`config.mk`:
```
export PLATFORM = asap7
export DESIGN_NAME = univ_shift_seq
export DESIGN_NICKNAME = d
export VERILOG_FILES = /design/src/rtl/univ_shift_seq.sv
export SDC_FILE = /design/constraint.sdc
export NUM_CORES = 1
export LEC_CHECK = 0
export BUFFER_PORTS_ARGS = -buffer_cell BUFx2_ASAP7_75t_R
export CORE_MARGIN = 2
export CORE_UTILIZATION = 40
export CORNER = BC
export CTS_BUF_LIST = BUFx4_ASAP7_75t_R BUFx8_ASAP7_75t_R BUFx16f_ASAP7_75t_R
export CTS_CLUSTER_DIAMETER = 30
export DETAILED_ROUTE_END_ITERATION = 16
export REMOVE_ABC_BUFFERS = 1
export SLEW_MARGIN = 30
export SYNTH_ARGS = -nofsm -noshare
export SYNTH_HDL_FRONTEND = slang
export SYNTH_SLANG_ARGS = --single-unit
```
`constraint.sdc`:
```
# times in ps, capacitances in fF
create_clock -name clk -period 220 [get_ports clk]
set_input_delay 66 -clock clk [delete_from_list [all_inputs] [get_ports clk]]
set_output_delay 66 -clock clk [all_outputs]
set_load 1 [all_outputs]
```
`src/rtl/univ_shift_seq.sv`:
```
// Universal shift register sequencer: parallel load plus multi-bit shift operations
// (logical/serial, circular, arithmetic, through-carry) executed one bit per enabled cycle.
module univ_shift_seq #(
    parameter int WIDTH = 8,
    parameter int CNTW  = 4
) (
    input  logic             clk,
    input  logic             rstn,
    input  logic             en,
    input  logic             load,
    input  logic [WIDTH-1:0] pdata,
    input  logic             start,
    input  logic [CNTW-1:0]  count,
    input  logic             dir,
    input  logic [1:0]       mode,
    input  logic             d,
    input  logic             carry_in,
    output logic [WIDTH-1:0] out,
    output logic             carry_out,
    output logic             busy,
    output logic             done
);

    typedef enum logic {IDLE, SHIFT} state_t;

    localparam logic [CNTW-1:0] CNT_ONE = 1;

    state_t           state_q, state_d;
    logic [CNTW-1:0]  cnt_q, cnt_d;
    logic             dir_q, dir_d;
    logic [1:0]       mode_q, mode_d;
    logic [WIDTH-1:0] out_q, out_d;
    logic             carry_q, carry_d;
    logic             done_q, done_d;

    logic             shifted_out;
    logic             shift_in;

    // Bit leaving the register this shift, and the bit entering at the other end.
    always_comb begin
        shifted_out = dir_q ? out_q[WIDTH-1] : out_q[0];
        shift_in    = d;
        case (mode_q)
            2'b00:   shift_in = d;
            2'b01:   shift_in = shifted_out;
            2'b10:   shift_in = dir_q ? 1'b0 : out_q[WIDTH-1];
            default: shift_in = carry_q;
        endcase
    end

    always_comb begin
        state_d = state_q;
        cnt_d   = cnt_q;
        dir_d   = dir_q;
        mode_d  = mode_q;
        out_d   = out_q;
        carry_d = carry_q;
        done_d  = 1'b0;
        case (state_q)
            IDLE: begin
                if (load) begin
                    out_d = pdata;
                end else if (start) begin
                    if (count != '0) begin
                        cnt_d   = count;
                        dir_d   = dir;
                        mode_d  = mode;
                        state_d = SHIFT;
                        if (mode == 2'b11) begin
                            carry_d = carry_in;
                        end
                    end else begin
                        // Zero-length operation completes immediately without touching data.
                        done_d = 1'b1;
                    end
                end
            end
            SHIFT: begin
                if (en) begin
                    if (dir_q) begin
                        out_d = {out_q[WIDTH-2:0], shift_in};
                    end else begin
                        out_d = {shift_in, out_q[WIDTH-1:1]};
                    end
                    carry_d = shifted_out;
                    cnt_d   = cnt_q - CNT_ONE;
                    if (cnt_q == CNT_ONE) begin
                        state_d = IDLE;
                        done_d  = 1'b1;
                    end
                end
            end
            default: state_d = IDLE;
        endcase
    end

    always_ff @(posedge clk or negedge rstn) begin
        if (!rstn) begin
            state_q <= IDLE;
            cnt_q   <= '0;
            dir_q   <= 1'b0;
            mode_q  <= 2'b00;
            out_q   <= '0;
            carry_q <= 1'b0;
            done_q  <= 1'b0;
        end else begin
            state_q <= state_d;
            cnt_q   <= cnt_d;
            dir_q   <= dir_d;
            mode_q  <= mode_d;
            out_q   <= out_d;
            carry_q <= carry_d;
            done_q  <= done_d;
        end
    end

    assign out       = out_q;
    assign carry_out = carry_q;
    assign busy      = (state_q == SHIFT);
    assign done      = done_q;

endmodule

```
==> results of run 1 <==
cell usage after synthesis (all sizes together) (3+ instances only):
library cell	n	area share, %
AND2	12	6.6
AND3	5	2.6
AO21	27	15
BUF	6	3.6
DFFASRHQN	18	41
INV	22	6.2
NAND2	8	4.2
OA211	9	6.2
OAI21	3	2.1
worst reg2reg max path: stages, from the launching register on:
cell	delay, ps
DFFASRHQNx1	62
AND4x2	42
OR2x2	30
AO21x1	17
OA21x2	15
metal layers:
| metal | vias up | share of wire [%] | GRT usage (%) |
|---|---|---|---|
| M4 | 19 | 12 | 2.22 |
| M3 | 91 | 44 | 8.34 |
| M1 | 534 | - | - |
| M7 | - | 0 | 0 |
| M5 | 0 | 6.0 | 1.95 |
| M2 | 748 | 38 | 9.25 |
| M6 | 0 | 0 | 0 |
registers in the layout, indices dropped and copies added, names as in the netlist:
register / flops
out: 8
dir_q: 1
mode_q: 2
carry_out: 1
done: 1
cnt_q: 4
busy: 1
stage by stage:
step	power, W	instances	hold slack, ps	worst slack (ps)
global route	0.000873	228	32.5	23.7
detailed placement	0.000750	224	42.8	17.1
global placement	0.000746	224	42.8	19.8
finish	0.000839	228	32.4	26.8
floorplan	0.000641	141	40.7	14.8
CTS	0.000843	228	34.7	26.3
path summary, 6_finish.rpt:
kind                                    endpoint  slack (ps)  depth (start not counted)                 start
max                                         busy          27                          2        busy$_DFF_PN0_
min                           out[2]$_DFFE_PN0P_          32                          1                  rstn
max reg2reg                carry_out$_DFFE_PN0P_          43                          4        busy$_DFF_PN0_
min reg2reg                 cnt_q[2]$_DFFE_PN0P_          43                          1  cnt_q[2]$_DFFE_PN0P_
max in group asynchronous     out[6]$_DFFE_PN0P_         174                          1                  rstn
min in group clk                  done$_DFF_PN0_          43                          2                 start
logic make-up (layout without fill, tap and decap cells):
kind of cell	after synthesis	count (layout)	share of synthesized area (%)
other	1	18	0.260
AOI/OAI and AO/OA	50	50	31.5
and+or+nand+nor	33	33	17.9
buffers and inverters	28	63	9.71
DFF	18	18	40.6
cell type report:
class | instances | area [um2]
Tie cell | 18 | 0.787
Timing Repair Buffer | 37 | 2.77
Sequential cell | 18 | 6.82
Inverter | 22 | 1.04
Clock buffer | 4 | 0.481
Multi-Input combinational cell | 83 | 8.33
Tap cell | 46 | 1.34
Fill cell | 228 | 18.3
power groups by stage:
stage | clock network (W) | logic, W | registers (W)
global route | 0.0000988 | 0.000510 | 0.000264
finish | 0.0000931 | 0.000486 | 0.000260
detailed placement | 0 | 0.000487 | 0.000262
global placement | 0 | 0.000483 | 0.000263
floorplan | 0 | 0.000366 | 0.000275
CTS | 0.0000945 | 0.000489 | 0.000260
==> reports/metrics.csv, run 1 <==
stage;metric;value;unit
clocking;cts_resized;0;
timing;fin_crit_sh;87.8;%
worst_hold_path;hold_path.class;in -> async;
place;io_buffers;32;
logic_synthesis;yosysSeqAreaShare;40.6;%
timing;layout_min_cycle_time;193;ps
logic_synthesis;yosys_warnings;1;
drt;routed_via_density;6.11;
clocking;clock_latency;38;ps
global_route;grt_max_degree;19;
setup_path;end_kind;output port;
drt;m3_length;177;um
finish;areaGrowthSynthToFinish;28.2;%
global_route;grt_pass1_wl;632;um
drt;wl_m4;47;um
drt;wl_m2;151;um
clocking;clockBufferDepth;2;
finish;final_common_cell;BUFx2;
drt;vias;1392;
floorplanning;core_area;39.9;um2
clocking;cts_hold_buf;0;
global_route;overflow;0;
floorplanning;io_pins;33;
power;vdd_drop_max;9.94;mV
clocking;cts_made_buffers;3;
timing;drv_slew;0;
global_route;grt_pass1_vias;1299;
clocking;ctsRootBufferMaster;BUFx4;
drt;drcViolationCount;0;
timing;worst_pin_slew;60.4;ps
drt;wl;400;um
logic_synthesis;synth_seq_cells;18;
power;clkPwrFrac;11.1;%
floorplanning;dieArea;110;um2
drt;drt_iter0_markers;25;
setup_path;crit_path_top_delay_cell;DFFASRHQNx1;
logic_synthesis;synth_area;16.8;um2
finish;stdcell_area;21.6;um2
timing;rsz0062_at_grt;no;
floorplanning;fp.dieW;10.5;um
global_route;grt_use_total;4.44;%
power;pwr-share-comb;57.9;%
setup_path;arrival;127;ps
logic_synthesis;syn_area_per_cell;0.129;um2
floorplanning;fp.dieH;10.5;um
clocking;cts_tree;built;
timing;slew-limit-headroom;81.1;%
finish;final_nets;205;
clocking;path_clk_slew;16;ps
logic_synthesis;synthDistinctLibCells;28;
clocking;cts_setup_buffers;0;
logic_synthesis;synth_flop_cell;DFFASRHQNx1;
logic_synthesis;syn_inst;130;
power;p_sw;0.000318;W
power;internal_power;0.000521;W
power;switching_share;37.9;%
power;p_seq_share;30.9;%
finish;final_cell_mix;BUFx2 (32), INVx1 (21), AO21x1 (20);
setup_path;slowest_delay;62;ps
setup_path;crit_chain;INVx6 -> BUFx2;
job;cap_violations;0;
setup_path;required;154;ps
place;dpl.hpwl;322;um
floorplanning;num_rows;23;
timing;setup_tns;0;ps
drt;dr.pass1.iters;3;
setup_path;critPathTopFamily;flip-flops;
timing;max_freq;5.18;GHz
finish;antenna_cells;0;
run_status;outcome;finished, final reports clean;
power;leakage;10.6;nW
drt;avgRoutedWirePerCell;1.75;um
place;place.gp.congestion;0.520;
timing;fin_worst_skew;1.47;ps
drt;ant_nets;0;
setup_path;cp-start-kind;register;
timing;report.final.setup_viol;0;
timing;hold_viol;0;
setup_path;crit_buf_inv;2;
finish;final_layout_size_suffix_gt1_share;41.8;%
setup_path;cp_max_fo;4;
floorplanning;initial_core_util;42.2;%
setup_path;critPathKind;reg -> out;
clocking;cts_htree_levels;1;
power;power_per_cell_area;38900;nW/um2
finish;utilization;54.0;%
place;dpl_cell_area;21.1;um2
logic_synthesis;async_reset_ff_share;100;%
clocking;cts_sinks;18;
(Power assumes the default switching activity.)
==> inputs of run 2 (changes only) <==
--- a/config.mk
+++ b/config.mk
@@ -12,6 +12,7 @@
 export CTS_BUF_LIST = BUFx4_ASAP7_75t_R BUFx8_ASAP7_75t_R BUFx16f_ASAP7_75t_R
 export CTS_CLUSTER_DIAMETER = 30
 export DETAILED_ROUTE_END_ITERATION = 16
+export PLACE_DENSITY_LB_ADDON = 0.3
 export REMOVE_ABC_BUFFERS = 1
 export SLEW_MARGIN = 30
 export SYNTH_ARGS = -nofsm -noshare
==> constraint.sdc (replaced) <==
# times in ps, capacitances in fF
create_clock -name clk -period 230 [get_ports clk]
set_input_delay 69 -clock clk [delete_from_list [all_inputs] [get_ports clk]]
set_output_delay 69 -clock clk [all_outputs]
set_load 1 [all_outputs]
==> reports/metrics.csv, run 2 (synthesized netlist as in run 1, its figures left out) <==
stage;metric;value;unit
run_status;outcome;finished, final reports clean;
setup_path;crit_buf_inv;2;
power;pwr-share-comb;58.9;%
timing;hold_viol;0;
timing;layout_min_cycle_time;218;ps
global_route;overflow;0;
clocking;cts_tree;built;
setup_path;arrival;149;ps
setup_path;critPathTopFamily;flip-flops;
setup_path;crit_chain;INVx6 -> BUFx2;
place;io_buffers;32;
floorplanning;fp.dieH;10.5;um
power;total_power;0.000773;W
drt;drt_iter0_markers;30;
clocking;ctsRootBufferMaster;BUFx4;
timing;fin_crit_sh;94.8;%
drt;vias;1350;
place;place.gp.congestion;0.515;
clocking;path_clk_slew;16;ps
setup_path;end_kind;output port;
clocking;cts_resized;0;
clocking;clockBufferDepth;2;
power;vdd_drop_max;7.46;mV
drt;wl;405;um
floorplanning;initial_core_util;42.2;%
drt;avgRoutedWirePerCell;1.81;um
global_route;grt_max_degree;19;
power;power_per_cell_area;36600;nW/um2
place;dpl.hpwl;322;um
timing;max_freq;4.59;GHz
power;switching_share;39.0;%
power;p_sw;0.000301;W
drt;routed_via_density;6.03;
floorplanning;fp.dieW;10.5;um
clocking;cts_sinks;18;
timing;fin_worst_skew;2.16;ps
clocking;clock_latency;38;ps
finish;final_layout_size_suffix_gt1_share;40.4;%
finish;antenna_cells;0;
clocking;cts_made_buffers;3;
finish;final_nets;202;
power;clkPwrFrac;8.6;%
finish;final_common_cell;BUFx2;
worst_hold_path;hold_path.class;in -> async;
setup_path;slowest_delay;68;ps
floorplanning;io_pins;33;
power;leakage;10.1;nW
drt;dr.pass1.iters;2;
setup_path;critPathKind;reg -> out;
timing;report.final.setup_viol;0;
job;cap_violations;0;
setup_path;crit_path_top_delay_cell;DFFASRHQNx1;
global_route;grt_pass1_vias;1258;
clocking;cts_hold_buf;0;
global_route;grt_use_total;4.31;%
finish;areaGrowthSynthToFinish;25.6;%
power;p_seq_share;32.5;%
global_route;grt_pass1_wl;615;um
floorplanning;core_area;39.9;um2
timing;worst_pin_slew;65.0;ps
floorplanning;num_rows;23;
clocking;cts_htree_levels;1;
power;internal_power;0.000472;W
setup_path;cp_max_fo;15;
timing;setup_tns;0;ps
timing;rsz0062_at_grt;no;
finish;largest_reg_flops;8;
drt;ant_nets;0;
setup_path;cp-start-kind;register;
timing;slew-limit-headroom;79.7;%
timing;drv_slew;0;
floorplanning;dieArea;110;um2
setup_path;required;161;ps
drt;drcViolationCount;0;
finish;final_cell_mix;BUFx2 (32), INVx1 (21), AO21x1 (20);
clocking;cts_setup_buffers;0;
-- run 2: power by group through the flow --
stage / Combinational [W] / Clock [W] / Sequential [W]
after CTS: 0.000456 / 0.0000673 / 0.000251
after detailed placement: 0.000454 / 0 / 0.000254
after global placement: 0.000450 / 0 / 0.000253
after floorplan: 0.000351 / 0 / 0.000263
after global routing: 0.000474 / 0.0000706 / 0.000254
final: 0.000455 / 0.0000668 / 0.000251
-- run 2: final timing paths --
path / endpoint / startpoint / slack, ps / cells after the start
max: busy / busy$_DFF_PN0_ / 12 / 2
min reg2reg: cnt_q[2]$_DFFE_PN0P_ / cnt_q[2]$_DFFE_PN0P_ / 45 / 1
max in group asynchronous: cnt_q[3]$_DFFE_PN0P_ / rstn / 180 / 1
max reg2reg: out[6]$_DFFE_PN0P_ / busy$_DFF_PN0_ / 41 / 5
min in group clk: cnt_q[2]$_DFFE_PN0P_ / cnt_q[2]$_DFFE_PN0P_ / 45 / 1
min: out[4]$_DFFE_PN0P_ / rstn / 37 / 1
-- run 2: worst register-to-register path, stage delays in order, from the launching register on --
cell         delay (ps)
DFFASRHQNx1          68
INVx6                19
AND2x4               26
AO21x2               26
OA211x2              28
AO21x2               18
-- run 2: layout make-up --
type / instances / area (um2)
fill: 228 / 18.8
inverter: 22 / 1.04
clock buffer: 3 / 0.306
tie: 18 / 0.787
multi-input combinational: 83 / 8.33
timing repair buffer: 34 / 2.51
tap: 46 / 1.34
sequential: 18 / 6.82
-- run 2: metal layers --
metal / wire [um] / vias to the layer above / GRT usage [%] / share of wire, %
M1: - / 527 / - / -
M2: 151 / 722 / 8.93 / 37
M3: 197 / 82 / 8.48 / 49
M4: 37 / 19 / 1.86 / 9.1
M5: 18 / 0 / 1.76 / 4.4
M6: 0 / 0 / 0 / 0
M7: 0 / - / 0 / 0
-- run 2: metrics by stage --
stage	worst slack, ps	instance area (um2)	instances	hold slack [ps]	util, %
floorplan	24.8	17.0	141	40.7	-
global placement	27.0	20.8	221	43.7	52.2
detailed placement	24.5	20.8	221	43.9	52.2
CTS	12.0	21.1	224	37.6	52.9
global route	7.76	21.1	224	36.8	52.9
finish	12.0	21.1	224	36.8	52.9
==> inputs of run 3 (changes only) <==
==> constraint.sdc (replaced) <==
# times in ps, capacitances in fF
create_clock -name clk -period 193 [get_ports clk]
set_input_delay 57.9 -clock clk [delete_from_list [all_inputs] [get_ports clk]]
set_output_delay 57.9 -clock clk [all_outputs]
set_load 1 [all_outputs]
==> reports/metrics.csv, run 3 (synthesized netlist as in run 1, its figures left out) <==
stage;metric;value;unit
clocking;cts_made_buffers;3;
timing;worst_pin_slew;62.1;ps
timing;hold_viol;0;
clocking;cts_sinks;18;
setup_path;slowest_delay;62;ps
setup_path;crit_chain;INVx6 -> BUFx2;
timing;fin_worst_skew;2.03;ps
drt;ant_nets;0;
finish;final_nets;207;
finish;largest_reg_flops;8;
clocking;cts_htree_levels;1;
clocking;cts_hold_buf;0;
power;vdd_drop_max;10.0;mV
finish;areaGrowthSynthToFinish;29.6;%
global_route;grt_use_total;4.65;%
job;cap_violations;0;
global_route;grt_max_degree;19;
setup_path;reg2reg_to;carry_out$_DFFE_PN0P_;
timing;fin_crit_sh;97.4;%
power;power_per_cell_area;44200;nW/um2
floorplanning;initial_core_util;42.2;%
clocking;cts_setup_buffers;0;
setup_path;timing.rr.start;busy$_DFF_PN0_;
power;leakage;10.8;nW
setup_path;worst-r2r-setup-slack;21;ps
global_route;grt_pass1_vias;1396;
setup_path;required;135;ps
setup_path;crit_buf_inv;2;
setup_path;crit_path_top_delay_cell;DFFASRHQNx1;
place;dpl.hpwl;347;um
timing;rsz0062_at_grt;no;
place;io_buffers;32;
clocking;ctsRootBufferMaster;BUFx4;
timing;drv_slew;0;
finish;final_common_cell;BUFx2;
timing;slew-limit-headroom;80.6;%
worst_hold_path;hold_path.class;in -> async;
global_route;overflow;0;
place;pre_cts_slack;2.81;ps
place;place.gp.congestion;0.535;
clocking;cts_resized;0;
floorplanning;io_pins;33;
clocking;path_clk_slew;17;ps
clocking;clock_latency;38;ps
drt;dr.pass1.iters;4;
floorplanning;dieArea;110;um2
finish;utilization;54.6;%
global_route;grt_pass1_wl;665;um
drt;drcViolationCount;0;
drt;drt_iter0_markers;47;
run_status;outcome;finished, final reports clean;
drt;avgRoutedWirePerCell;1.82;um
setup_path;end_kind;output port;
setup_path;cp-start-kind;register;
setup_path;critPathTopFamily;flip-flops;
power;total_power;0.000963;W
clocking;clockBufferDepth;2;
clocking;cts_tree;built;
floorplanning;core_area;39.9;um2
drt;routed_via_density;6.17;
timing;whs;23.5;ps
finish;final_cell_mix;BUFx2 (32), INVx1 (21), AO21x1 (20);
drt;vias;1419;
timing;layout_min_cycle_time;188;ps
timing;report.final.setup_viol;0;
drt;wl;418;um
setup_path;arrival;130;ps
setup_path;critPathKind;reg -> out;
floorplanning;num_rows;23;
floorplanning;fp.dieW;10.5;um
floorplanning;fp.dieH;10.5;um
timing;final.setup.worst_slack;4.93;ps
finish;antenna_cells;0;
finish;final_layout_size_suffix_gt1_share;42.4;%
timing;max_freq;5.32;GHz
setup_path;ff2ff_path_depth;4;
setup_path;cp_max_fo;6;
run 3: cell count changes in the layout (fill, tap and decap cells not counted):
cell / previous run / this run
BUFx8: 0 / 1
BUFx3: 2 / 6
BUFx6f: 0 / 1
run 3: worst max-delay path by stage:
stage,from,end,slack [ps],depth (start not counted)
after global placement,count[0],carry_out$_DFFE_PN0P_,5,6
after detailed placement,count[0],carry_out$_DFFE_PN0P_,3,6
final,busy$_DFF_PN0_,busy,5,2
after floorplan,busy$_DFF_PN0_,carry_out$_DFFE_PN0P_,-12,4
after CTS,busy$_DFF_PN0_,busy,5,2
after global routing,busy$_DFF_PN0_,busy,2,2
run 3: power breakdown:
group	internal [W]	leakage, nW	switching [W]
clock network	0.0000605	0.381	0.0000460
registers	0.000233	2.07	0.0000658
logic	0.000303	8.39	0.000255
run 3: final cells by class:
cell class / count / area (um2)
fillers: 242 / 18.1
multi-input cells: 83 / 8.33
flip-flops and latches: 18 / 6.82
repair buffers: 39 / 3.00
well taps: 46 / 1.34
inverters: 22 / 1.04
tie cells: 18 / 0.787
clock buffers: 4 / 0.481
run 3: metrics by stage:
stage / cells / setup TNS [ps] / instance area, um2
2_1_floorplan: 141 / -103 / 17.0
3_3_place_gp: 226 / 0 / 21.3
3_5_place_dp: 226 / 0 / 21.3
4_1_cts: 230 / 0 / 21.8
5_1_grt: 230 / 0 / 21.8
6_report: 230 / 0 / 21.8
run 3: metal layers:
metal	GRT usage [%]	wire (um)	vias up
M1	-	-	538
M2	8.74	142	771
M3	9.90	213	91
M4	1.71	35	19
M5	2.25	26	0
M6	0	0	0
M7	0	0	-
run 3: worst reg2reg max path: stages, from the launching register on:
cell and delay (ps):
DFFASRHQNx1 62, AND4x2 39, OR2x2 28, AO21x1 16, OA21x2 16
